This design was run with modified .lib files in place of the original ASAP7 PDK's. Gate delays, capacitances and power were changed (see the excerpt below), so these are not the results of the original ASAP7. The PDK's .lef, .gds and wire RC files are unchanged.

`config.mk`:
```
export PLATFORM = asap7
export DESIGN_NAME = can_frame_decoder
export DESIGN_NICKNAME = d
export VERILOG_FILES = /design/src/rtl/can_frame_decoder.sv
export SDC_FILE = /design/constraint.sdc
export NUM_CORES = 1
export LEC_CHECK = 0
export ABC_AREA = 1
export BUFFER_PORTS_ARGS = -buffer_cell BUFx2_ASAP7_75t_R
export CAP_MARGIN = 20
export CELL_PAD_IN_SITES_DETAIL_PLACEMENT = 1
export CELL_PAD_IN_SITES_GLOBAL_PLACEMENT = 2
export CORE_ASPECT_RATIO = 1.1
export CORE_MARGIN = 1
export CORE_UTILIZATION = 44
export CORNER = TC
export CTS_CLUSTER_SIZE = 25
export DETAILED_ROUTE_END_ITERATION = 8
export GPL_TIMING_DRIVEN = 1
export PLACE_DENSITY = 0.94
export SYNTH_ARGS = -nofsm -noshare
export SYNTH_HDL_FRONTEND = slang
export SYNTH_SLANG_ARGS = --single-unit
export TC_NLDM_LIB_FILES = /design/modified/asap7sc7p5t_AO_RVT_TT_nldm_211120.lib /design/modified/asap7sc7p5t_INVBUF_RVT_TT_nldm_220122.lib /design/modified/asap7sc7p5t_OA_RVT_TT_nldm_211120.lib /design/modified/asap7sc7p5t_SIMPLE_RVT_TT_nldm_211120.lib /design/modified/asap7sc7p5t_SEQ_RVT_TT_nldm_220123.lib
```
`constraint.sdc`:
```
# times in ps, capacitances in fF
create_clock -name clkin -period 590 [get_ports clkin]
set_input_delay 88.5 -clock clkin [delete_from_list [all_inputs] [get_ports clkin]]
set_output_delay 88.5 -clock clkin [all_outputs]
set_load 0.5 [all_outputs]
```
`src/rtl/can_frame_decoder.sv`:
```
// rtl/can_frame_decoder.sv - CAN base/extended frame parser behind the bit unstuffer
//
// Purpose:
//   Consumes the unstuffed CAN bit stream (one bit per bit_valid strobe) and
//   parses base and extended data/remote frames into ID, DLC and data fields.
//   Checks the CRC-15 and the fixed-form delimiter/EOF bits, and drives the
//   unstuffer enable, which is active from SOF through the last CRC bit.
//
// Ports:
//   clkin        in   1   system clock, all logic on posedge
//   rst_n        in   1   asynchronous active-low reset
//   bit_in       in   1   unstuffed bit (1 = recessive), valid with bit_valid
//   bit_valid    in   1   one-cycle strobe per unstuffed bit
//   stuff_err    in   1   unstuffer error flag, sampled with bit_valid
//   unstuff_en   out  1   unstuffer enable, SOF .. last CRC bit
//   busy         out  1   decoder is not sitting in IDLE
//   frame_valid  out  1   one-cycle pulse: good frame received
//   frame_id     out  29  identifier (base frames in [10:0])
//   frame_ide    out  1   extended frame flag
//   frame_rtr    out  1   remote frame flag
//   frame_dlc    out  4   DLC as received
//   frame_data   out  64  byte0 in [63:56], first received bit is MSB
//   crc_err      out  1   one-cycle pulse: CRC mismatch
//   form_err     out  1   one-cycle pulse: fixed-form bit or stuff error

module can_frame_decoder #(
  parameter int          IDLE_BITS = 11,
  parameter logic [14:0] CRC_POLY  = 15'h4599
) (
  input  logic        clkin,
  input  logic        rst_n,
  input  logic        bit_in,
  input  logic        bit_valid,
  input  logic        stuff_err,
  output logic        unstuff_en,
  output logic        busy,
  output logic        frame_valid,
  output logic [28:0] frame_id,
  output logic        frame_ide,
  output logic        frame_rtr,
  output logic [3:0]  frame_dlc,
  output logic [63:0] frame_data,
  output logic        crc_err,
  output logic        form_err
);

  typedef enum logic [3:0] {
    S_WAIT_IDLE,
    S_IDLE,
    S_ID_A,
    S_SRR_RTR,
    S_IDE,
    S_ID_B,
    S_RTR,
    S_R1,
    S_R0,
    S_DLC,
    S_DATA,
    S_CRC,
    S_CRC_DEL,
    S_ACK,
    S_ACK_DEL,
    S_EOF
  } state_t;

  state_t      state;
  state_t      state_next;

  logic [6:0]  bit_cnt;
  logic [14:0] crc_reg;
  logic [13:0] crc_rx;
  logic        crc_bad;
  logic [28:0] id_sr;
  logic        ide_r;
  logic        rtr_r;
  logic [3:0]  dlc_r;
  logic [63:0] data_sr;

  logic [6:0]  field_len;
  logic        field_done;
  logic [3:0]  dlc_full;
  logic [14:0] crc_rx_full;
  logic        ev_valid;
  logic        ev_crc;
  logic        ev_form;

  // Number of DATA bits implied by RTR and DLC; DLC values above 8 mean 8 bytes.
  function automatic logic [6:0] data_bits(input logic rtr, input logic [3:0] dlc);
    if (rtr) begin
      return 7'd0;
    end else if (dlc >= 4'd8) begin
      return 7'd64;
    end else begin
      return {1'b0, dlc[2:0], 3'b000};
    end
  endfunction

  // One step of the CAN CRC-15 shift register.
  function automatic logic [14:0] crc_step(input logic [14:0] crc, input logic b);
    logic fb;
    fb = b ^ crc[14];
    return {crc[13:0], 1'b0} ^ (fb ? CRC_POLY : 15'd0);
  endfunction

  always_ff @(posedge clkin or negedge rst_n) begin
    if (!rst_n) begin
      state <= S_WAIT_IDLE;
    end else begin
      state <= state_next;
    end
  end

  always_comb begin
    state_next  = state;
    ev_valid    = 1'b0;
    ev_crc      = 1'b0;
    ev_form     = 1'b0;
    dlc_full    = {dlc_r[2:0], bit_in};
    crc_rx_full = {crc_rx, bit_in};

    case (state)
      S_WAIT_IDLE: field_len = 7'(IDLE_BITS);
      S_ID_A:      field_len = 7'd11;
      S_ID_B:      field_len = 7'd18;
      S_DLC:       field_len = 7'd4;
      S_DATA:      field_len = data_bits(rtr_r, dlc_r);
      S_CRC:       field_len = 7'd15;
      S_EOF:       field_len = 7'd7;
      default:     field_len = 7'd1;
    endcase
    field_done = (bit_cnt == field_len - 7'd1);

    if (bit_valid) begin
      if (stuff_err && unstuff_en) begin
        ev_form    = 1'b1;
        state_next = S_WAIT_IDLE;
      end else begin
        case (state)
          S_WAIT_IDLE: if (bit_in && field_done) state_next = S_IDLE;
          S_IDLE:      if (!bit_in) state_next = S_ID_A;
          S_ID_A:      if (field_done) state_next = S_SRR_RTR;
          S_SRR_RTR:   state_next = S_IDE;
          S_IDE:       state_next = bit_in ? S_ID_B : S_R0;
          S_ID_B:      if (field_done) state_next = S_RTR;
          S_RTR:       state_next = S_R1;
          S_R1:        state_next = S_R0;
          S_R0:        state_next = S_DLC;
          S_DLC: begin
            if (field_done) begin
              state_next = (data_bits(rtr_r, dlc_full) == 7'd0) ? S_CRC : S_DATA;
            end
          end
          S_DATA:      if (field_done) state_next = S_CRC;
          S_CRC:       if (field_done) state_next = S_CRC_DEL;
          S_CRC_DEL: begin
            // A CRC mismatch takes precedence over a bad delimiter so that
            // exactly one error event is reported for the frame.
            if (crc_bad) begin
              ev_crc     = 1'b1;
              state_next = S_WAIT_IDLE;
            end else if (!bit_in) begin
              ev_form    = 1'b1;
              state_next = S_WAIT_IDLE;
            end else begin
              state_next = S_ACK;
            end
          end
          S_ACK:       state_next = S_ACK_DEL;
          S_ACK_DEL: begin
            if (!bit_in) begin
              ev_form    = 1'b1;
              state_next = S_WAIT_IDLE;
            end else begin
              state_next = S_EOF;
            end
          end
          S_EOF: begin
            if (!bit_in) begin
              ev_form    = 1'b1;
              state_next = S_WAIT_IDLE;
            end else if (field_done) begin
              ev_valid   = 1'b1;
              state_next = S_IDLE;
            end
          end
          default:     state_next = S_WAIT_IDLE;
        endcase
      end
    end
  end

  always_ff @(posedge clkin or negedge rst_n) begin
    if (!rst_n) begin
      bit_cnt     <= 7'd0;
      crc_reg     <= 15'd0;
      crc_rx      <= 14'd0;
      crc_bad     <= 1'b0;
      id_sr       <= 29'd0;
      ide_r       <= 1'b0;
      rtr_r       <= 1'b0;
      dlc_r       <= 4'd0;
      data_sr     <= 64'd0;
      unstuff_en  <= 1'b0;
      busy        <= 1'b0;
      frame_valid <= 1'b0;
      crc_err     <= 1'b0;
      form_err    <= 1'b0;
      frame_id    <= 29'd0;
      frame_ide   <= 1'b0;
      frame_rtr   <= 1'b0;
      frame_dlc   <= 4'd0;
      frame_data  <= 64'd0;
    end else begin
      frame_valid <= ev_valid;
      crc_err     <= ev_crc;
      form_err    <= ev_form;
      // Registered copy of (state != IDLE), aligned with the state register.
      busy        <= (state_next != S_IDLE);

      if (bit_valid) begin
        // WAIT_IDLE counts consecutive recessive bits; every other state
        // counts bits within the current field.
        if (state == S_WAIT_IDLE && state_next == S_WAIT_IDLE) begin
          bit_cnt <= bit_in ? bit_cnt + 7'd1 : 7'd0;
        end else if (state_next != state || state == S_IDLE) begin
          bit_cnt <= 7'd0;
        end else begin
          bit_cnt <= bit_cnt + 7'd1;
        end

        if (ev_form || ev_crc) begin
          unstuff_en <= 1'b0;
        end else if (state == S_IDLE && !bit_in) begin
          unstuff_en <= 1'b1;
        end else if (state == S_CRC && field_done) begin
          unstuff_en <= 1'b0;
        end

        if (state inside {S_ID_A, S_SRR_RTR, S_IDE, S_ID_B, S_RTR, S_R1, S_R0, S_DLC, S_DATA}) begin
          crc_reg <= crc_step(crc_reg, bit_in);
        end

        case (state)
          S_IDLE: begin
            if (!bit_in) begin
              crc_reg <= crc_step(15'd0, bit_in);
              crc_rx  <= 14'd0;
              crc_bad <= 1'b0;
              id_sr   <= 29'd0;
              ide_r   <= 1'b0;
              rtr_r   <= 1'b0;
              dlc_r   <= 4'd0;
              data_sr <= 64'd0;
            end
          end
          S_ID_A, S_ID_B: id_sr <= {id_sr[27:0], bit_in};
          S_SRR_RTR, S_RTR: rtr_r <= bit_in;
          S_IDE:  ide_r <= bit_in;
          S_DLC:  dlc_r <= dlc_full;
          S_DATA: data_sr[6'd63 - bit_cnt[5:0]] <= bit_in;
          S_CRC: begin
            crc_rx <= crc_rx_full[13:0];
            if (field_done) crc_bad <= (crc_rx_full != crc_reg);
          end
          default: ;
        endcase

        if (ev_valid) begin
          frame_id   <= id_sr;
          frame_ide  <= ide_r;
          frame_rtr  <= rtr_r;
          frame_dlc  <= dlc_r;
          frame_data <= data_sr;
        end
      end
    end
  end

endmodule

```
`asap7_excerpts/config.mk`:
```
# Some lines of asap7/config.mk
# The design's config.mk overrides what is set with ?=.
export DONT_USE_CELLS          = *x1p*_ASAP7* *xp*_ASAP7*
export DONT_USE_CELLS          += SDF* ICG*
export IO_PLACER_H             ?= M4
export IO_PLACER_V             ?= M5
export PLACE_DENSITY ?= 0.60
export MIN_ROUTING_LAYER       ?= M2
export MIN_CLK_ROUTING_LAYER   ?= M4
export MAX_ROUTING_LAYER       ?= M7
```
`asap7_excerpts/tech.lef`:
```
# Some lines of asap7/lef/asap7_tech_1x_201209.lef
LAYER M2
  TYPE ROUTING ;
  DIRECTION HORIZONTAL ;
  WIDTH 0.018 ;
  PITCH 0.045 0.036 ;
END M2
LAYER M3
  TYPE ROUTING ;
  DIRECTION VERTICAL ;
  PITCH 0.036 ;
  WIDTH 0.018 ;
END M3
LAYER M4
  TYPE ROUTING ;
  DIRECTION HORIZONTAL ;
  PITCH 0.048 ;
  WIDTH 0.024 ;
END M4
LAYER M5
  TYPE ROUTING ;
  DIRECTION VERTICAL ;
  PITCH 0.048 ;
  WIDTH 0.024 ;
END M5
LAYER M6
  TYPE ROUTING ;
  DIRECTION HORIZONTAL ;
  PITCH 0.064 ;
  WIDTH 0.032 ;
END M6
LAYER M7
  TYPE ROUTING ;
  DIRECTION VERTICAL ;
  PITCH 0.064 ;
  WIDTH 0.032 ;
  TYPE ROUTING ;
  DIRECTION VERTICAL ;
END M7
# Some lines of asap7/lef/asap7sc7p5t_28_R_1x_220121a.lef
SITE asap7sc7p5t
  CLASS CORE ;
  SIZE 0.054 BY 0.270 ;
END asap7sc7p5t
```
`asap7_excerpts/setRC.tcl`:
```
# Some lines of asap7/setRC.tcl
# Resistance in kohm and capacitance in fF, per um of wire. Final timing uses extracted values instead.
set_layer_rc -layer M2 -resistance 4.62311E-02 -capacitance 1.84542E-01
set_layer_rc -layer M3 -resistance 3.63251E-02 -capacitance 1.53955E-01
set_layer_rc -layer M4 -resistance 2.03083E-02 -capacitance 1.89434E-01
set_layer_rc -layer M5 -resistance 1.93005E-02 -capacitance 1.71593E-01
set_layer_rc -layer M6 -resistance 1.18619E-02 -capacitance 1.76146E-01
set_layer_rc -layer M7 -resistance 1.25311E-02 -capacitance 1.47030E-01
set_wire_rc -signal -resistance 3.23151E-02 -capacitance 1.73323E-01
set_wire_rc -clock -resistance 5.13971E-02 -capacitance 1.44549E-01
```
`asap7_excerpts/modified/cells.lib`:
```
/* Modified .lib (not the original ASAP7 values) */
/* Excerpt of the modified library that the flow read. It holds, for a selection of cell families,
   the type with the most instances after synthesis (run 1). Some cells of the worst setup path
   after synthesis (run 1) are included. Delay tables are given for some arcs of that path, cut to
   the rows and columns near its slews and loads. Where several tables fit an arc's edges, the
   slowest sets its delay; tables that set no delay on this path are left out. Further tables are
   examples, with their first few index points only. All files have the units and conditions of the
   first. Everything else is left out. */
/* /design/modified/asap7sc7p5t_AO_RVT_TT_nldm_211120.lib (modified) */
library (asap7sc7p5t_AO_RVT_TT_nldm_211120) {
  delay_model : table_lookup;
  capacitive_load_unit (1,ff);
  leakage_power_unit : "1pW";
  time_unit : "1ps";
  voltage_unit : "1V";
  nom_voltage : 0.7;
  lu_table_template (delay_template_7x7_x1) {
    variable_1 : input_net_transition;
    variable_2 : total_output_net_capacitance;
  }
  cell (AO21x1_ASAP7_75t_R) {
    area : 0.08748;
    leakage_power () {
      value : 163.8;
    }
    pin (Y) {
      direction : output;
      function : "(A1 * A2) + (B)";
      max_capacitance : 46.08;
    }
    pin (A1) {
      direction : input;
      capacitance : 0.767314;
      rise_capacitance : 0.767314;
      fall_capacitance : 0.755521;
    }
    pin (A2) {
      direction : input;
      capacitance : 0.786628;
      rise_capacitance : 0.786628;
      fall_capacitance : 0.786062;
    }
    pin (B) {
      direction : input;
      capacitance : 0.787617;
      rise_capacitance : 0.779024;
      fall_capacitance : 0.787617;
    }
  }
  cell (AOI21x1_ASAP7_75t_R) {
    area : 0.11664;
    pin (Y) {
      direction : output;
      function : "(!A1 * !B) + (!A2 * !B)";
      max_capacitance : 23.04;
      timing () {
        related_pin : "A2";
        timing_sense : negative_unate;
        timing_type : combinational;
        cell_rise (delay_template_7x7_x1) {
          index_1 ("5, 10, 20");
          index_2 ("1.44, 2.88, 5.76");
          values ( \
            "9.55022, 13.6394, 21.7876", \
            "10.5768, 14.6706, 22.8337", \
            "12.5339, 16.6566, 24.8161" \
          );
        }
      }
    }
    pin (A1) {
      direction : input;
      capacitance : 1.53528;
      rise_capacitance : 1.51639;
      fall_capacitance : 1.53528;
    }
    pin (A2) {
      direction : input;
      capacitance : 1.32934;
      rise_capacitance : 1.32934;
      fall_capacitance : 1.3282;
    }
    pin (B) {
      direction : input;
      capacitance : 1.56543;
      rise_capacitance : 1.56543;
      fall_capacitance : 1.56271;
    }
  }
}
/* /design/modified/asap7sc7p5t_INVBUF_RVT_TT_nldm_220122.lib (modified) */
library (asap7sc7p5t_INVBUF_RVT_TT_nldm_211120) {
  lu_table_template (delay_template_7x7_x1) {
    variable_1 : input_net_transition;
    variable_2 : total_output_net_capacitance;
  }
  power_lut_template (power_template_7x7_x1) {
    variable_1 : input_transition_time;
    variable_2 : total_output_net_capacitance;
  }
  cell (BUFx2_ASAP7_75t_R) {
    area : 0.0729;
    leakage_power () {
      value : 339.701;
    }
    pin (Y) {
      direction : output;
      function : "A";
      max_capacitance : 92.16;
    }
    pin (A) {
      direction : input;
      capacitance : 0.737305;
      rise_capacitance : 0.737305;
      fall_capacitance : 0.737237;
    }
  }
  cell (BUFx6f_ASAP7_75t_R) {
    area : 0.1458;
    pin (Y) {
      direction : output;
      function : "A";
      max_capacitance : 184.32;
      timing () {
        related_pin : "A";
        timing_sense : positive_unate;
        timing_type : combinational;
        cell_fall (delay_template_7x7_x1) {
          index_1 ("5, 10, 20");
          index_2 ("5.76, 11.52, 23.04, 46.08");
          values ( \
            "14.4834, 17.4913, 22.8602, 33.1226", \
            "15.949, 18.9629, 24.3401, 34.5996", \
            "18.7831, 21.7974, 27.1618, 37.4062" \
          );
        }
      }
    }
    pin (A) {
      direction : input;
      capacitance : 1.65996;
      rise_capacitance : 1.65833;
      fall_capacitance : 1.65996;
    }
  }
  cell (INVx1_ASAP7_75t_R) {
    area : 0.04374;
    leakage_power () {
      value : 97.7133;
    }
    pin (Y) {
      direction : output;
      function : "!A";
      max_capacitance : 46.08;
      internal_power () {
        related_pin : "A";
        rise_power (power_template_7x7_x1) {
          index_1 ("5, 10");
          index_2 ("0.72, 1.44");
          values ( \
            "0.184796, 0.189631", \
            "0.17668, 0.181242" \
          );
        }
      }
    }
    pin (A) {
      direction : input;
      capacitance : 0.675722;
      rise_capacitance : 0.675722;
      fall_capacitance : 0.675415;
    }
  }
  cell (INVx2_ASAP7_75t_R) {
    area : 0.05832;
    pin (Y) {
      direction : output;
      function : "!A";
      max_capacitance : 92.16;
      timing () {
        related_pin : "A";
        timing_sense : negative_unate;
        timing_type : combinational;
        cell_fall (delay_template_7x7_x1) {
          index_1 ("10, 20");
          index_2 ("2.88, 5.76");
          values ( \
            "6.00202, 8.85061", \
            "7.91621, 11.0451" \
          );
        }
      }
    }
    pin (A) {
      direction : input;
      capacitance : 1.30016;
      rise_capacitance : 1.30016;
      fall_capacitance : 1.29885;
    }
  }
}
/* /design/modified/asap7sc7p5t_OA_RVT_TT_nldm_211120.lib (modified) */
library (asap7sc7p5t_OA_RVT_TT_nldm_211120) {
  lu_table_template (delay_template_7x7_x1) {
    variable_1 : input_net_transition;
    variable_2 : total_output_net_capacitance;
  }
  power_lut_template (power_template_7x7_x1) {
    variable_1 : input_transition_time;
    variable_2 : total_output_net_capacitance;
  }
  cell (OA21x2_ASAP7_75t_R) {
    area : 0.10206;
    leakage_power () {
      value : 261.398;
    }
    pin (Y) {
      direction : output;
      function : "(A1 * B) + (A2 * B)";
      max_capacitance : 92.16;
      timing () {
        related_pin : "A1";
        timing_sense : positive_unate;
        timing_type : combinational;
        cell_rise (delay_template_7x7_x1) {
          index_1 ("5, 10");
          index_2 ("1.44, 2.88");
          values ( \
            "18.5107, 21.7472", \
            "19.8454, 23.0797" \
          );
        }
      }
      internal_power () {
        related_pin : "B";
        when : "(!A1 * A2)";
        rise_power (power_template_7x7_x1) {
          index_1 ("5, 10");
          index_2 ("1.44, 2.88");
          values ( \
            "0.281476, 0.295079", \
            "0.275476, 0.288668" \
          );
        }
      }
    }
    pin (A1) {
      direction : input;
      capacitance : 0.759917;
      rise_capacitance : 0.749589;
      fall_capacitance : 0.759917;
    }
    pin (A2) {
      direction : input;
      capacitance : 0.801301;
      rise_capacitance : 0.799976;
      fall_capacitance : 0.801301;
    }
    pin (B) {
      direction : input;
      capacitance : 0.784536;
      rise_capacitance : 0.784536;
      fall_capacitance : 0.774202;
    }
  }
}
/* /design/modified/asap7sc7p5t_SIMPLE_RVT_TT_nldm_211120.lib (modified) */
library (asap7sc7p5t_SIMPLE_RVT_TT_nldm_211120) {
  lu_table_template (delay_template_7x7_x1) {
    variable_1 : input_net_transition;
    variable_2 : total_output_net_capacitance;
  }
  cell (AND2x2_ASAP7_75t_R) {
    area : 0.08748;
    leakage_power () {
      value : 374.465;
    }
    pin (Y) {
      direction : output;
      function : "(A * B)";
      max_capacitance : 92.16;
    }
    pin (A) {
      direction : input;
      capacitance : 0.63799;
      rise_capacitance : 0.63799;
      fall_capacitance : 0.620536;
    }
    pin (B) {
      direction : input;
      capacitance : 0.694745;
      rise_capacitance : 0.694353;
      fall_capacitance : 0.694745;
    }
  }
  cell (AND3x1_ASAP7_75t_R) {
    area : 0.08748;
    pin (Y) {
      direction : output;
      function : "(A * B * C)";
      max_capacitance : 46.08;
      timing () {
        related_pin : "B";
        timing_sense : positive_unate;
        timing_type : combinational;
        cell_rise (delay_template_7x7_x1) {
          index_1 ("10, 20, 40");
          index_2 ("0.72, 1.44, 2.88");
          values ( \
            "15.4241, 17.8171, 21.9468", \
            "16.8716, 19.2509, 23.3748", \
            "19.3637, 21.8246, 26.0113" \
          );
        }
      }
    }
    pin (A) {
      direction : input;
      capacitance : 0.778477;
      rise_capacitance : 0.777615;
      fall_capacitance : 0.778477;
    }
    pin (B) {
      direction : input;
      capacitance : 0.72998;
      rise_capacitance : 0.72998;
      fall_capacitance : 0.714253;
    }
    pin (C) {
      direction : input;
      capacitance : 0.729023;
      rise_capacitance : 0.729023;
      fall_capacitance : 0.711846;
    }
  }
  cell (NAND2x1_ASAP7_75t_R) {
    area : 0.08748;
    leakage_power () {
      value : 149.626;
    }
    pin (Y) {
      direction : output;
      function : "(!A) + (!B)";
      max_capacitance : 46.08;
      timing () {
        related_pin : "A";
        timing_sense : negative_unate;
        timing_type : combinational;
        cell_rise (delay_template_7x7_x1) {
          index_1 ("5, 10, 20");
          index_2 ("0.72, 1.44");
          values ( \
            "9.33939, 12.0072", \
            "10.8833, 13.6386", \
            "14.1756, 16.879" \
          );
        }
      }
    }
    pin (A) {
      direction : input;
      capacitance : 1.30704;
      rise_capacitance : 1.30704;
      fall_capacitance : 1.25924;
    }
    pin (B) {
      direction : input;
      capacitance : 1.30724;
      rise_capacitance : 1.30527;
      fall_capacitance : 1.30724;
    }
  }
  cell (NOR2x1_ASAP7_75t_R) {
    area : 0.08748;
    leakage_power () {
      value : 201.874;
    }
    pin (Y) {
      direction : output;
      function : "(!A * !B)";
      max_capacitance : 46.08;
    }
    pin (A) {
      direction : input;
      capacitance : 0.991346;
      rise_capacitance : 0.954106;
      fall_capacitance : 0.991346;
    }
    pin (B) {
      direction : input;
      capacitance : 1.00701;
      rise_capacitance : 1.00701;
      fall_capacitance : 1.00456;
    }
  }
  cell (NOR2x2_ASAP7_75t_R) {
    area : 0.1458;
    pin (Y) {
      direction : output;
      function : "(!A * !B)";
      max_capacitance : 92.16;
      timing () {
        related_pin : "B";
        timing_sense : negative_unate;
        timing_type : combinational;
        cell_rise (delay_template_7x7_x1) {
          index_1 ("5, 10");
          index_2 ("5.76, 11.52");
          values ( \
            "12.2485, 20.3561", \
            "13.4277, 21.5502" \
          );
        }
      }
    }
    pin (A) {
      direction : input;
      capacitance : 1.91148;
      rise_capacitance : 1.84401;
      fall_capacitance : 1.91148;
    }
    pin (B) {
      direction : input;
      capacitance : 2.03032;
      rise_capacitance : 2.03032;
      fall_capacitance : 2.02308;
    }
  }
  cell (OR5x1_ASAP7_75t_R) {
    area : 0.11664;
    leakage_power () {
      value : 105.246;
    }
    pin (Y) {
      direction : output;
      function : "(A) + (B) + (C) + (D) + (E)";
      max_capacitance : 46.08;
      timing () {
        related_pin : "A";
        timing_sense : positive_unate;
        timing_type : combinational;
        cell_rise (delay_template_7x7_x1) {
          index_1 ("5, 10");
          index_2 ("0.72, 1.44, 2.88");
          values ( \
            "16.3759, 19.5802, 25.4652", \
            "18.0902, 21.2692, 27.1368" \
          );
        }
      }
    }
    pin (A) {
      direction : input;
      capacitance : 0.511494;
      rise_capacitance : 0.511494;
      fall_capacitance : 0.510144;
    }
    pin (B) {
      direction : input;
      capacitance : 0.46497;
      rise_capacitance : 0.453574;
      fall_capacitance : 0.46497;
    }
    pin (C) {
      direction : input;
      capacitance : 0.463326;
      rise_capacitance : 0.451603;
      fall_capacitance : 0.463326;
    }
    pin (D) {
      direction : input;
      capacitance : 0.46395;
      rise_capacitance : 0.452471;
      fall_capacitance : 0.46395;
    }
    pin (E) {
      direction : input;
      capacitance : 0.500885;
      rise_capacitance : 0.488574;
      fall_capacitance : 0.500885;
    }
  }
  cell (TIEHIx1_ASAP7_75t_R) {
    area : 0.04374;
    leakage_power () {
      value : 1.73613;
    }
    pin (H) {
      direction : output;
      function : "1";
    }
  }
  cell (XNOR2x2_ASAP7_75t_R) {
    area : 0.16038;
    pin (Y) {
      direction : output;
      function : "(A * B) + (!A * !B)";
      max_capacitance : 92.16;
      timing () {
        related_pin : "B";
        timing_sense : negative_unate;
        timing_type : combinational;
        when : "!A";
        cell_fall (delay_template_7x7_x1) {
          index_1 ("10, 20, 40");
          index_2 ("1.44, 2.88");
          values ( \
            "22.4363, 24.7172", \
            "24.0901, 26.3863", \
            "26.5619, 28.8551" \
          );
        }
      }
    }
    pin (A) {
      direction : input;
      capacitance : 1.20609;
      rise_capacitance : 1.20081;
      fall_capacitance : 1.20609;
    }
    pin (B) {
      direction : input;
      capacitance : 1.16603;
      rise_capacitance : 1.16603;
      fall_capacitance : 1.03635;
    }
  }
  cell (XOR2x2_ASAP7_75t_R) {
    area : 0.16038;
    leakage_power () {
      value : 315.869;
    }
    pin (Y) {
      direction : output;
      function : "(A * !B) + (!A * B)";
      max_capacitance : 92.16;
    }
    pin (A) {
      direction : input;
      capacitance : 1.14184;
      rise_capacitance : 1.04054;
      fall_capacitance : 1.14184;
    }
    pin (B) {
      direction : input;
      capacitance : 1.20532;
      rise_capacitance : 1.20532;
      fall_capacitance : 1.19578;
    }
  }
}
/* /design/modified/asap7sc7p5t_SEQ_RVT_TT_nldm_220123.lib (modified) */
library (asap7sc7p5t_SEQ_RVT_TT_nldm_220123) {
  lu_table_template (delay_template_7x7) {
    variable_1 : input_net_transition;
    variable_2 : total_output_net_capacitance;
  }
  power_lut_template (passive_power_template_7x1) {
    variable_1 : input_transition_time;
  }
  cell (DFFASRHQNx1_ASAP7_75t_R) {
    area : 0.37908;
    leakage_power () {
      value : 421.29;
    }
    pin (QN) {
      direction : output;
      function : "IQN";
      max_capacitance : 46.08;
      timing () {
        related_pin : "CLK";
        timing_sense : non_unate;
        timing_type : rising_edge;
        cell_fall (delay_template_7x7) {
          index_1 ("5, 10, 20");
          index_2 ("0.72, 1.44, 2.88, 5.76");
          values ( \
            "31.9129, 35.4611, 41.0018, 49.1936", \
            "32.957, 36.5133, 42.0567, 50.2484", \
            "35.005, 38.5623, 44.1068, 52.3" \
          );
        }
      }
    }
    pin (CLK) {
      direction : input;
      capacitance : 0.421238;
      rise_capacitance : 0.421238;
      fall_capacitance : 0.419597;
      internal_power () {
        when : "(!D * !RESETN * !SETN * !QN)";
        rise_power (passive_power_template_7x1) {
          index_1 ("5, 10, 20");
          values ( \
            "0.328427, 0.324853, 0.31885" \
          );
        }
      }
    }
    pin (D) {
      direction : input;
      capacitance : 0.511128;
      rise_capacitance : 0.511128;
      fall_capacitance : 0.508467;
    }
    pin (RESETN) {
      direction : input;
      capacitance : 0.673209;
      rise_capacitance : 0.673209;
      fall_capacitance : 0.670965;
    }
    pin (SETN) {
      direction : input;
      capacitance : 0.9823;
      rise_capacitance : 0.980288;
      fall_capacitance : 0.9823;
    }
    ff (IQN,IQNN) {
      clear : "!SETN";
      clocked_on : "CLK";
      next_state : "!D";
      preset : "!RESETN";
    }
  }
}
```
The following results are with the modified .lib, not the original.
### Cells and area after synthesis (run 1), for the excerpt's cell types

Instances and area
* INVx1: count 437, area 19.114 sq um
* DFFASRHQNx1: count 244, area 92.496 sq um
* OA21x2: count 109, area 11.125 sq um
* AO21x1: count 90, area 7.873 sq um
* AND2x2: count 86, area 7.523 sq um
* NAND2x1: count 81, area 7.086 sq um
* NOR2x1: count 76, area 6.648 sq um
* BUFx2: count 54, area 3.937 sq um
* AOI21x1: count 51, area 5.949 sq um
* AND3x1: count 39, area 3.412 sq um
* XOR2x2: count 16, area 2.566 sq um
* XNOR2x2: count 14, area 2.245 sq um
* BUFx6f: count 9, area 1.312 sq um
* NOR2x2: count 5, area 0.729 sq um
* INVx2: count 3, area 0.175 sq um
* OR5x1: count 2, area 0.233 sq um
* TIEHIx1: count 1, area 0.044 sq um
* other types (18): count 152, area 19.333 sq um
* all cells: count 1469, area 191.800 sq um

### Cell delays on the worst setup path before layout (run 1)

No wires, ideal clock.

* path type: reg-to-reg
* clock arrival at the launching flip-flop: 0.0 ps

Arcs
* DFFASRHQNx1: arc CLK to QN, transitions rise to fall, input transition 0.0 ps, fanout 1, output load 1.66 fF, cell delay 35.3 ps, arrival at the output 35.3 ps
* BUFx6f: arc A to Y, transitions fall to fall, input transition 17.9 ps, fanout 9, output load 8.18 fF, cell delay 19.5 ps, arrival at the output 54.7 ps
* INVx3: arc A to Y, transitions fall to rise, input transition 11.2 ps, fanout 5, output load 4.88 fF, cell delay 7.7 ps, arrival at the output 62.4 ps
* NOR2x2: arc B to Y, transitions rise to fall, input transition 10.4 ps, fanout 8, output load 7.86 fF, cell delay 14.5 ps, arrival at the output 76.9 ps
* AND2x4: arc A to Y, transitions fall to fall, input transition 23.4 ps, fanout 8, output load 10.03 fF, cell delay 21.0 ps, arrival at the output 97.9 ps
* AOI21x1: arc A2 to Y, transitions fall to rise, input transition 13.8 ps, fanout 2, output load 1.77 fF, cell delay 12.3 ps, arrival at the output 110.2 ps
* AND4x1: arc B to Y, transitions rise to rise, input transition 16.8 ps, fanout 1, output load 1.17 fF, cell delay 21.2 ps, arrival at the output 131.4 ps
* XNOR2x2: arc B to Y, transitions rise to fall, input transition 12.0 ps, fanout 1, output load 2.02 fF, cell delay 23.7 ps, arrival at the output 155.0 ps
* NOR2x2: arc B to Y, transitions fall to rise, input transition 8.8 ps, fanout 7, output load 8.16 fF, cell delay 16.5 ps, arrival at the output 171.6 ps
* AND3x1: arc B to Y, transitions rise to rise, input transition 28.8 ps, fanout 2, output load 1.70 fF, cell delay 21.1 ps, arrival at the output 192.7 ps
* AND2x2: arc B to Y, transitions rise to rise, input transition 13.7 ps, fanout 1, output load 1.66 fF, cell delay 14.5 ps, arrival at the output 207.2 ps
* BUFx6f: arc A to Y, transitions rise to rise, input transition 8.2 ps, fanout 8, output load 9.75 fF, cell delay 16.9 ps, arrival at the output 224.2 ps
* INVx2: arc A to Y, transitions rise to fall, input transition 14.8 ps, fanout 3, output load 3.04 fF, cell delay 7.1 ps, arrival at the output 231.3 ps
* BUFx6f: arc A to Y, transitions fall to fall, input transition 8.1 ps, fanout 10, output load 11.08 fF, cell delay 18.2 ps, arrival at the output 249.4 ps
* BUFx6f: arc A to Y, transitions fall to fall, input transition 13.8 ps, fanout 10, output load 12.96 fF, cell delay 20.7 ps, arrival at the output 270.1 ps
* NOR2x1: arc B to Y, transitions fall to rise, input transition 15.5 ps, fanout 1, output load 1.57 fF, cell delay 10.8 ps, arrival at the output 280.9 ps
* AOI21x1: arc B to Y, transitions rise to fall, input transition 14.0 ps, fanout 1, output load 1.30 fF, cell delay 8.1 ps, arrival at the output 289.0 ps
* INVx2: arc A to Y, transitions fall to rise, input transition 11.9 ps, fanout 1, output load 0.51 fF, cell delay 4.2 ps, arrival at the output 293.1 ps

* arrival time: 293.1 ps
* required time: 579.1 ps
* setup slack: 285.9 ps

The following results are with the modified .lib, not the original.
==> metrics.txt, run 1 <==
CP Data Required Time=roughly 640 ps; Post-DP HPWL=roughly 2700 um; VDD IR max=between 2 and 3 mV; post-synthesis sequential area ratio=about half; area leader, netlist=DFFASRHQNx1; Mapped Area=~190 um^2; total track usage=a little under 9%; cell count after synthesis=1,469; leak pwr=0.301 uW; via count=between 10,000 and 15,000; setup TNS=0 ps; commonest register cell after synthesis=DFFASRHQNx1; placed cell areas=roughly 210 um^2; row cnt=80; Core ar.=roughly 430 um^2; initial DRC count=just over 300; # IOs=roughly 110; post-synthesis simple-gate area fraction=15.3%; CTS H-tree lvls=1; DRT Pass-1 Iters=4; grt total ovfl=0; post-cts resize count=0; Largest delay share family, worst path=simple AND/OR/NAND/NOR gates; critical path peak fanout=80; die area=~520 um^2; top flop regs=data_sr x64, frame_data x64; crit share post-route=approximately 70%; Hold-fix buffers, CTS=0; Setup crit end kind=register; antenna diode count=0; maximum clock path buffer count=3; root buffer cell=BUFx8; Tmin final=408 ps; fin nets=1,769; most common cell in the netlist=INVx1; Sink Count=between 200 and 250; YS warnings=1; Initial Util=between 40 and 50%; cts bufs inserted=13; final slew viol count=0; CP max stage delay=66 ps; most instantiated cells after synthesis=INVx1 (437), DFFASRHQNx1 (244), OA21x2 (109); Detail Route Antenna Nets=0; drt drc=0; worst rel slew slack=10.3%; Setup Skew=about 8.5 ps; WL/cell=between 1.5 and 2 um; maxcap violations=0; routed wire length=between 3000 and 4000 um; largest net degree at the start of global routing=~110; Synth Register Bits=244; XOR/XNOR Fraction of Synth Area=under 10%; unrepaired setup endpoints after global routing=false; worst-margin pin slew=between 200 and 300 ps; share of cells above drive strength 1=a little over a fifth; port buffer count=108; combinational family with the most area after synthesis=compound AO/OA/AOI/OAI gates; grt M2 use=roughly a fifth; Worst path slowest cell=DFFASRHQNx1; final setup margin=about 180 ps; Die Ht=roughly 24 um; final setup violation count=0; worst-path cell chain=INVx3, NOR2x2, AND2x2, AOI21x1, AND4x1, XNOR2x2, NOR2x2, AND3x1, AND2x2, BUFx6f, NAND2x1, OA21x2, INVx1; M4 Usage GRT=between 1.5 and 2%; final hold violation count=0; post-place setup slack=~190 ps; Syn Area/Cell=between 0.1 and 0.15 um^2; Synth async-reset ratio=100%; outcome=complete, no violations; Clk Latency, worst-skew pair=around 71 ps; Final Cell Area=around 210 um^2; Peak Freq=2450 MHz; Yosys cell types=35; Data arrival, critical path=462 ps; Hold Crit Class=reg -> reg; critical path start-end classification=reg -> reg; post-CTS setup buffers=0; Yosys top cell area share=48.2%; die width=around 22 um; TritonCTS clock tree=built; vias per cell=between 6 and 7; M3 usage=19.4%; Crit path buffers/inverters=3; busiest layer in global routing=M2; gp weighted congestion=between 0.5 and 0.6; Pwr per Cell Area=around 6800 nW/um^2; CP startpoint kind=register; layout overhead on the synthesized area=11.2%; Reg clk slew, reported paths=~17 ps; post-synthesis adder-cell area fraction=0%; Area contributors post-synth=DFFASRHQNx1 (48%), INVx1 (10%), OA21x2 (5.8%); number of global-route vias before repair=~12,000; post-synthesis compound-gate area fraction=between 10% and 20%; first-pass GRT wire length=between 6000 and 7000 um
## layout make-up
cell class / instances / area, um^2
clock inverter: 3 / 0.452
fill: 2984 / 216
timing repair buffer: 117 / 8.82
sequential: 244 / 92.5
multi-input combinational: 701 / 72.8
clock buffer: 14 / 3.82
tie: 244 / 10.7
inverter: 443 / 19.5
tap: 160 / 4.67
## logic make-up after synthesis
kind of cell	after synthesis
xor gates and xnor gates	34
other	1
and+or+nand+nor	318
DFF	244
AOI/OAI and AO/OA	349
buffers and inverters	523
## layout by cell type (no fill, tap or decap), types with 4 or more instances in the layout
cell type    count
OA21x2         109
AO21x1          89
DFFASRHQNx1    244
AND3x1          39
NOR3x1          10
AND4x1           7
NOR2x2           5
AND2x2          86
AOI21x1         51
OAI21x1          5
INVx1          438
XOR2x2          16
BUFx16f         10
BUFx3            8
XOR2x1           4
AOI22x1         44
AO32x1          47
BUFx2          107
INVx2            4
TIEHIx1        244
NAND2x1         81
XNOR2x2         14
NOR2x1          76
## per-layer routing
metal | part of all wire, % | up-vias | wire (um)
M1 | - | 4794 | -
M2 | 40 | 7132 | 1530
M3 | 51 | 537 | 1980
M4 | 6.6 | 81 | 255
M5 | 2.1 | 0 | 80
M6 | 0 | 0 | 0
M7 | 0 | - | 0
## where the power goes
part	total, uW	leakage [uW]	internal, uW	switching (uW)
sequential	606	0.0596	535	70.9
combinational	541	0.226	251	290
clock	299	0.0154	137	162
## per-stage QoR
| step | power (uW) | std cells | util (%) | hold slack (ps) |
|---|---|---|---|---|
| floorplan | 1100 | 1712 | - | 35.2 |
| finish | 1450 | 1926 | 49.7 | 37.0 |
| detailed placement | 1160 | 1909 | 48.7 | 37.3 |
| global route | 1490 | 1926 | 49.7 | 38.2 |
| CTS | 1450 | 1926 | 49.7 | 37.0 |
| global placement | 1150 | 1909 | 48.7 | 36.7 |
## worst paths after layout
kind / startpoint / endpoint / slack (ps) / depth (start not counted)
max reg2reg: state[1]$_DFF_PN0_ / frame_id[27]$_DFFE_PN0P_ / 182 / 13
min: unstuff_en$_DFFE_PN0P_ / unstuff_en$_DFFE_PN0P_ / 37 / 1
min in group asynchronous: rst_n / frame_id[1]$_DFFE_PN0P_ / 38 / 1
max: state[1]$_DFF_PN0_ / frame_id[27]$_DFFE_PN0P_ / 182 / 13
min reg2reg: unstuff_en$_DFFE_PN0P_ / unstuff_en$_DFFE_PN0P_ / 37 / 1
max in group asynchronous: rst_n / frame_data[41]$_DFFE_PN0P_ / 402 / 2
(Power assumes the default switching activity.)
==> run 2, diff against run 1 <==
CORE_UTILIZATION = 37   (was 44)
PLACE_DENSITY = 0.85   (was 0.94)
clock period = 350 ps   (was 590 ps; I/O delays follow)
The following results are with the modified .lib, not the original.
==> metrics.txt, run 2 (synthesized netlist as in run 1, its figures left out) <==
final setup violation count=0 (unchanged); Pint=1560 uW (+69%); Reg clk slew, reported paths=15 ps (-2 ps); # IOs=109 (unchanged); first-pass GRT wire length=6180 um (-0.55%); critical path peak fanout=49 (-39%); leak pwr=0.320 uW (+6.3%); final slew viol count=0 (unchanged); switching portion of total power=35.8% (-0.37 points); Psw=871 uW (+66%); cts bufs inserted=13 (unchanged); CTS H-tree lvls=1 (unchanged); placed cell areas=212 um^2 (+1.6%); vias per cell=6.37 (-2.2%); cells on worst reg2reg path=13 (unchanged); fin nets=1,794 (+1.4%); total track usage=7.59% (-1.4 points); DRT Pass-1 Iters=3 (-1); CP Data Required Time=405 ps (-240 ps); Post-DP HPWL=2810 um (+2.7%); post-place setup slack=10.3 ps (-178 ps); combinational power share=38.4% (+1.0 points); top flop regs=data_sr x64, frame_data x64; layout overhead on the synthesized area=13.0%; outcome=complete, no violations; die width=23.7 um (+8.2%); final setup margin=5.91 ps (-177 ps); worst r2r src=state[0]$_DFF_PN0_; Peak Freq=2910 MHz (+18%); unrepaired setup endpoints after global routing=false; setup TNS=0 ps (unchanged); M3 usage=16.3% (-3.1 points); initial DRC count=269 (-13%); Reg power frac=41.6% (-0.3 points); placed insts=1,946 (+1.9%); Pwr per Cell Area=11,200 nW/um^2 (+65%); grt total ovfl=0 (unchanged); row cnt=88 (+10%); busiest layer in global routing=M2; WL/cell=1.98 um (-0.94%); most frequent cells in the layout=INVx1 (437), DFFASRHQNx1 (244), TIEHIx1 (244); fin cells=1,964 (+2.0%); share of cells above drive strength 1=22.5% (+1.0 points); CP startpoint kind=register; VDD IR max=4.69 mV (+65%); Core ar.=514 um^2 (+20%); Hold Crit Class=in -> async; routed wire length=3880 um (+1.0%); largest net degree at the start of global routing=86 (-20%); drt drc=0 (unchanged); Setup Skew=6.89 ps (-1.65 ps); maximum clock path buffer count=3 (unchanged); number of global-route vias before repair=12,112 (-0.71%); Clock Power Share=20.0% (-0.7 points); port buffer count=108 (unchanged); via count=12,506 (-0.30%); critical path start-end classification=reg -> reg; Detail Route Antenna Nets=0 (unchanged); TritonCTS clock tree=built; root buffer cell=BUFx8; Hold-fix buffers, CTS=0 (unchanged); crit share post-route=98.3% (+29 points); Tmin final=344 ps (-63.5 ps); Data arrival, critical path=399 ps (-63 ps); total power=2430 uW (+68%); die area=614 um^2 (+17%); Final Cell Area=217 um^2 (+1.6%); Clk Latency, worst-skew pair=69 ps (-2 ps); worst setup path start=state[0]$_DFF_PN0_; antenna diode count=0 (unchanged); maxcap violations=0 (unchanged); FF-to-FF setup slack=6 ps (-177 ps); worst rel slew slack=34.6% (+24 points); M4 Usage GRT=1.22% (-0.30 points); most common cell after layout, fill and taps aside=INVx1; Sink Count=244 (unchanged); Setup crit end kind=register; final hold violation count=0 (unchanged); grt M2 use=18.1% (-3.0 points); worst-margin pin slew=209 ps (-77.8 ps); Initial Util=37.3% (-7.4 points); gp weighted congestion=0.562 (-1.8%); Die Ht=25.9 um (+8.3%)
run 2: power groups by stage:
| stage | combinational, uW | sequential, uW | clock (uW) |
|---|---|---|---|
| floorplan | 857 | 1010 | 0 |
| global route | 972 | 1020 | 519 |
| finish | 934 | 1010 | 487 |
| detailed placement | 922 | 1030 | 0 |
| CTS | 923 | 1020 | 496 |
| global placement | 912 | 1030 | 0 |
run 2: stage by stage:
stage / util [%] / hold slack (ps)
after floorplan: - / 35.2
after global routing: 42.1 / 1.72
after global placement: 41.3 / 36.7
final: 42.1 / 1.18
after CTS: 42.0 / 3.13
after detailed placement: 41.3 / 36.6
run 2: layer usage:
metal / share of wire, % / wire, um / up-vias
M7: 0 / 0 / -
M6: 0 / 0 / 0
M5: 1.8 / 71 / 0
M4: 5.8 / 226 / 79
M3: 51 / 1970 / 465
M2: 42 / 1610 / 7121
M1: - / - / 4841
run 2: area by class of cell:
class                      instances  area, um^2
clock buffer                      13        3.73
clock inverter                     1      0.0875
fill                            3328         298
inverter                         443        19.5
multi-input combinational        701        72.9
sequential                       244        92.5
tap                              176        5.13
tie                              244        10.7
timing repair buffer             142        12.2
run 2: worst paths after layout:
kind / end
setup / recovery: frame_data[32]$_DFFE_PN0P_
hold / removal: frame_data[47]$_DFFE_PN0P_
setup reg to reg: frame_data[32]$_DFFE_PN0P_
hold reg to reg: crc_reg[6]$_DFFE_PN0P_
max in group asynchronous: data_sr[22]$_DFFE_PN0P_
min in group clkin: id_sr[0]$_DFFE_PN0P_
run 2: what timing repair did:
| action | CTS | global route |
|---|---|---|
| endpoints found under the setup margin | 0 | 50 |
| gates resized for setup | 0 | 1 |
| setup buffers | 0 | 4 |
run 2: critical path, stage by stage (launching register included):
cell	delay, ps
DFFASRHQNx1	57
INVx3	16
NOR2x2	16
AND2x4	20
AOI21x1	13
AND4x1	22
XNOR2x2	24
NOR2x2	17
AND3x1	24
AND2x4	20
BUFx24	25
NAND2x1	16
OA21x2	19
INVx1	5
==> run 3, diff against run 2 <==
ABC_AREA = unset   (was 1)
CORE_UTILIZATION = 38   (was 37)
PLACE_DENSITY = 0.84   (was 0.85)
The following results are with the modified .lib, not the original.
==> metrics.txt, run 3 <==
CP Data Required Time=414 ps (+9 ps); worst setup path start=state[0]$_DFF_PN0_; fillers=2,901 (-13%); worst rel slew slack=41.8% (+7.2 points); Area contributors post-synth=DFFASRHQNx1 (51%), AO21x1 (7.4%), NAND2x1 (6.4%); maximum clock path buffer count=3 (unchanged); layout overhead on the synthesized area=17.9%; Hold Crit Class=in -> async; total track usage=8.14% (+0.55 points); Data arrival, critical path=422 ps (+23 ps); die area=564 um^2 (-8.1%); r2r endpoint=bit_cnt[0]$_DFFE_PN0P_; Tmin final=358 ps (+13.9 ps); final slew viol count=0 (unchanged); cell count after synthesis=1,188 (-19%); DR top layer=M5; WL M4=243 um (+7.5%); post-synthesis sequential area ratio=51.5% (+3.2 points); Yosys top cell area share=51.5% (+3.2 points); CTS H-tree lvls=1 (unchanged); most instantiated cells after synthesis=DFFASRHQNx1 (244), AO21x1 (152), NAND2x1 (131); Synth async-reset ratio=100% (unchanged); number of global-route vias before repair=11,273 (-6.9%); Syn Area/Cell=0.151 um^2 (+16%); Setup Skew=6.74 ps (-0.153 ps); FF-to-FF setup slack=-8 ps (-14 ps); WL/cell=2.24 um (+13%); placed insts=1,691 (-13%); hold_ws=3.98 ps (+2.80 ps); row cnt=84 (-4.5%); Die Ht=24.8 um (-4.1%); cts bufs inserted=13 (unchanged); root buffer cell=BUFx8; critical path peak fanout=7 (-86%); M2 Wirelength=1540 um (-4.3%); Post-DP HPWL=2750 um (-2.2%); Multi-input gate area=75.6 um^2 (+3.8%); vias per cell=6.99 (+9.8%); Setup crit end kind=register; commonest register cell after synthesis=DFFASRHQNx1; maxcap violations=0 (unchanged); via count=12,043 (-3.7%); Reg area=92.5 um^2 (unchanged); # IOs=109 (unchanged); cells on worst reg2reg path=11 (-2); Pwr per Cell Area=15,100 nW/um^2 (+35%); DRT Pass-1 Iters=4 (+1); final setup violation count=7 (+7); crit share post-route=102% (+4.0 points); drt drc=0 (unchanged); largest net degree at the start of global routing=93 (+8.1%); Mapped Area=180 um^2 (-6.3%); die width=22.7 um (-4.1%); YS warnings=1 (unchanged); setup TNS=-48.1 ps (-48.1 ps); share of cells above drive strength 1=27.5% (+5.0 points); Sink Count=244 (unchanged); Core ar.=469 um^2 (-8.8%); VDD IR max=4.71 mV (+0.51%); Initial Util=38.3% (+1.0 points); outcome=finished with violations; port buffer count=108 (unchanged); grt total ovfl=0 (unchanged); gp weighted congestion=0.586 (+4.2%); top flop regs=data_sr x64, frame_data x64; Peak Freq=2790 MHz (-3.9%); leak pwr=0.305 uW (-4.7%); Setup crit end=bit_cnt[0]$_DFFE_PN0P_; fin cells=1,723 (-12%); worst r2r src=state[0]$_DFF_PN0_; failing checks=negative setup slack; area leader, netlist=DFFASRHQNx1; Synth Register Bits=244 (unchanged); Detail Route Antenna Nets=0 (unchanged); routed wire length=3860 um (-0.59%); fin nets=1,560 (-13%); CP startpoint kind=register; antenna diode count=0 (unchanged); final hold violation count=0 (unchanged); Yosys cell types=37 (+5.7%); M3 wire len=1980 um (+0.56%); Clk Latency, worst-skew pair=68 ps (about the same); TritonCTS clock tree=built; worst-margin pin slew=186 ps (-22.9 ps); most common cell in the netlist=DFFASRHQNx1; first-pass GRT wire length=6030 um (-2.3%); most frequent cells in the layout=DFFASRHQNx1 (244), TIEHIx1 (244), AO21x1 (150); critical path start-end classification=reg -> reg; initial DRC count=205 (-24%); unrepaired setup endpoints after global routing=true; final setup margin=-8.02 ps (-13.9 ps); Reg clk slew, reported paths=14 ps (about the same)
-- run 3: through the flow --
| step | setup slack (ps) | total power (uW) | util [%] | cell area [um^2] |
|---|---|---|---|---|
| global placement | 0.738 | 2680 | 43.6 | 205 |
| global route | -15.9 | 3300 | 45.2 | 212 |
| detailed placement | -6.37 | 2690 | 43.6 | 205 |
| finish | -8.02 | 3200 | 45.2 | 212 |
| CTS | -6.47 | 3200 | 44.5 | 209 |
| floorplan | -4.38 | 2500 | - | 190 |
-- run 3: final cells by class --
| type | instances | area share, % |
|---|---|---|
| flip-flops and latches | 244 | 43.6 |
| clock buffers | 15 | 1.90 |
| repair buffers | 197 | 8.75 |
| multi-input cells | 726 | 35.7 |
| well taps | 168 | 2.31 |
| tie cells | 244 | 5.04 |
| inverters | 129 | 2.68 |
-- run 3: worst min path at each step --
| stage | endpoint | depth (start not counted) | slack (ps) | start |
|---|---|---|---|---|
| 2_1_floorplan | id_sr[28]$_DFFE_PN0P_ | 1 | 39 | id_sr[28]$_DFFE_PN0P_ |
| 3_3_place_gp | id_sr[28]$_DFFE_PN0P_ | 1 | 40 | id_sr[28]$_DFFE_PN0P_ |
| 3_5_place_dp | id_sr[28]$_DFFE_PN0P_ | 1 | 41 | id_sr[28]$_DFFE_PN0P_ |
| 4_1_cts | frame_data[29]$_DFFE_PN0P_ | 1 | 8 | rst_n |
| 5_1_grt | frame_data[24]$_DFFE_PN0P_ | 1 | 2 | rst_n |
| 6_report | frame_data[29]$_DFFE_PN0P_ | 1 | 4 | rst_n |
-- run 3: repair_timing --
action	CTS	global route
hold buffers	0	0
cloned	0	7
setup buffers	3	8
endpoints found under the setup margin	7	74
pin swaps	6	6
resized for setup	0	29
endpoints found under the hold margin	0	0
-- run 3: report_power, final --
group	leakage, uW	internal [uW]	total (uW)	switching [uW]
logic	0.236	698	1320	624
registers	0.0533	1100	1380	280
clock network	0.0155	236	499	263
total	0.305	2030	3200	1170
-- run 3: layer usage --
| metal | GRT usage [%] | vias to the layer above |
|---|---|---|
| M1 | - | 4475 |
| M2 | 19.6 | 6988 |
| M3 | 17.1 | 492 |
| M4 | 1.44 | 88 |
| M5 | 1.51 | 0 |
| M6 | 0 | 0 |
| M7 | 0 | - |
-- run 3: kinds of logic (layout without fill, tap and decap cells) --
family,Yosys count,after routing,share of synthesized area [%]
buffers and inverters,217,341,6.77
flip-flops,244,244,51.5
AND/OR/NAND/NOR,266,266,13.3
AO/OA/AOI/OAI,431,431,25.9
other,1,244,0.0243
XOR/XNOR,29,29,2.59
-- run 3: critical path, stage by stage (launching register included) --
cell and delay (ps):
DFFASRHQNx1 45, INVx2 7, OR4x1 46, OR3x1 38, AND3x1 15, OR3x1 38, OR3x2 41, BUFx3 18
AOI221x1 11, AO32x1 26, AOI221x1 34, AO32x1 31
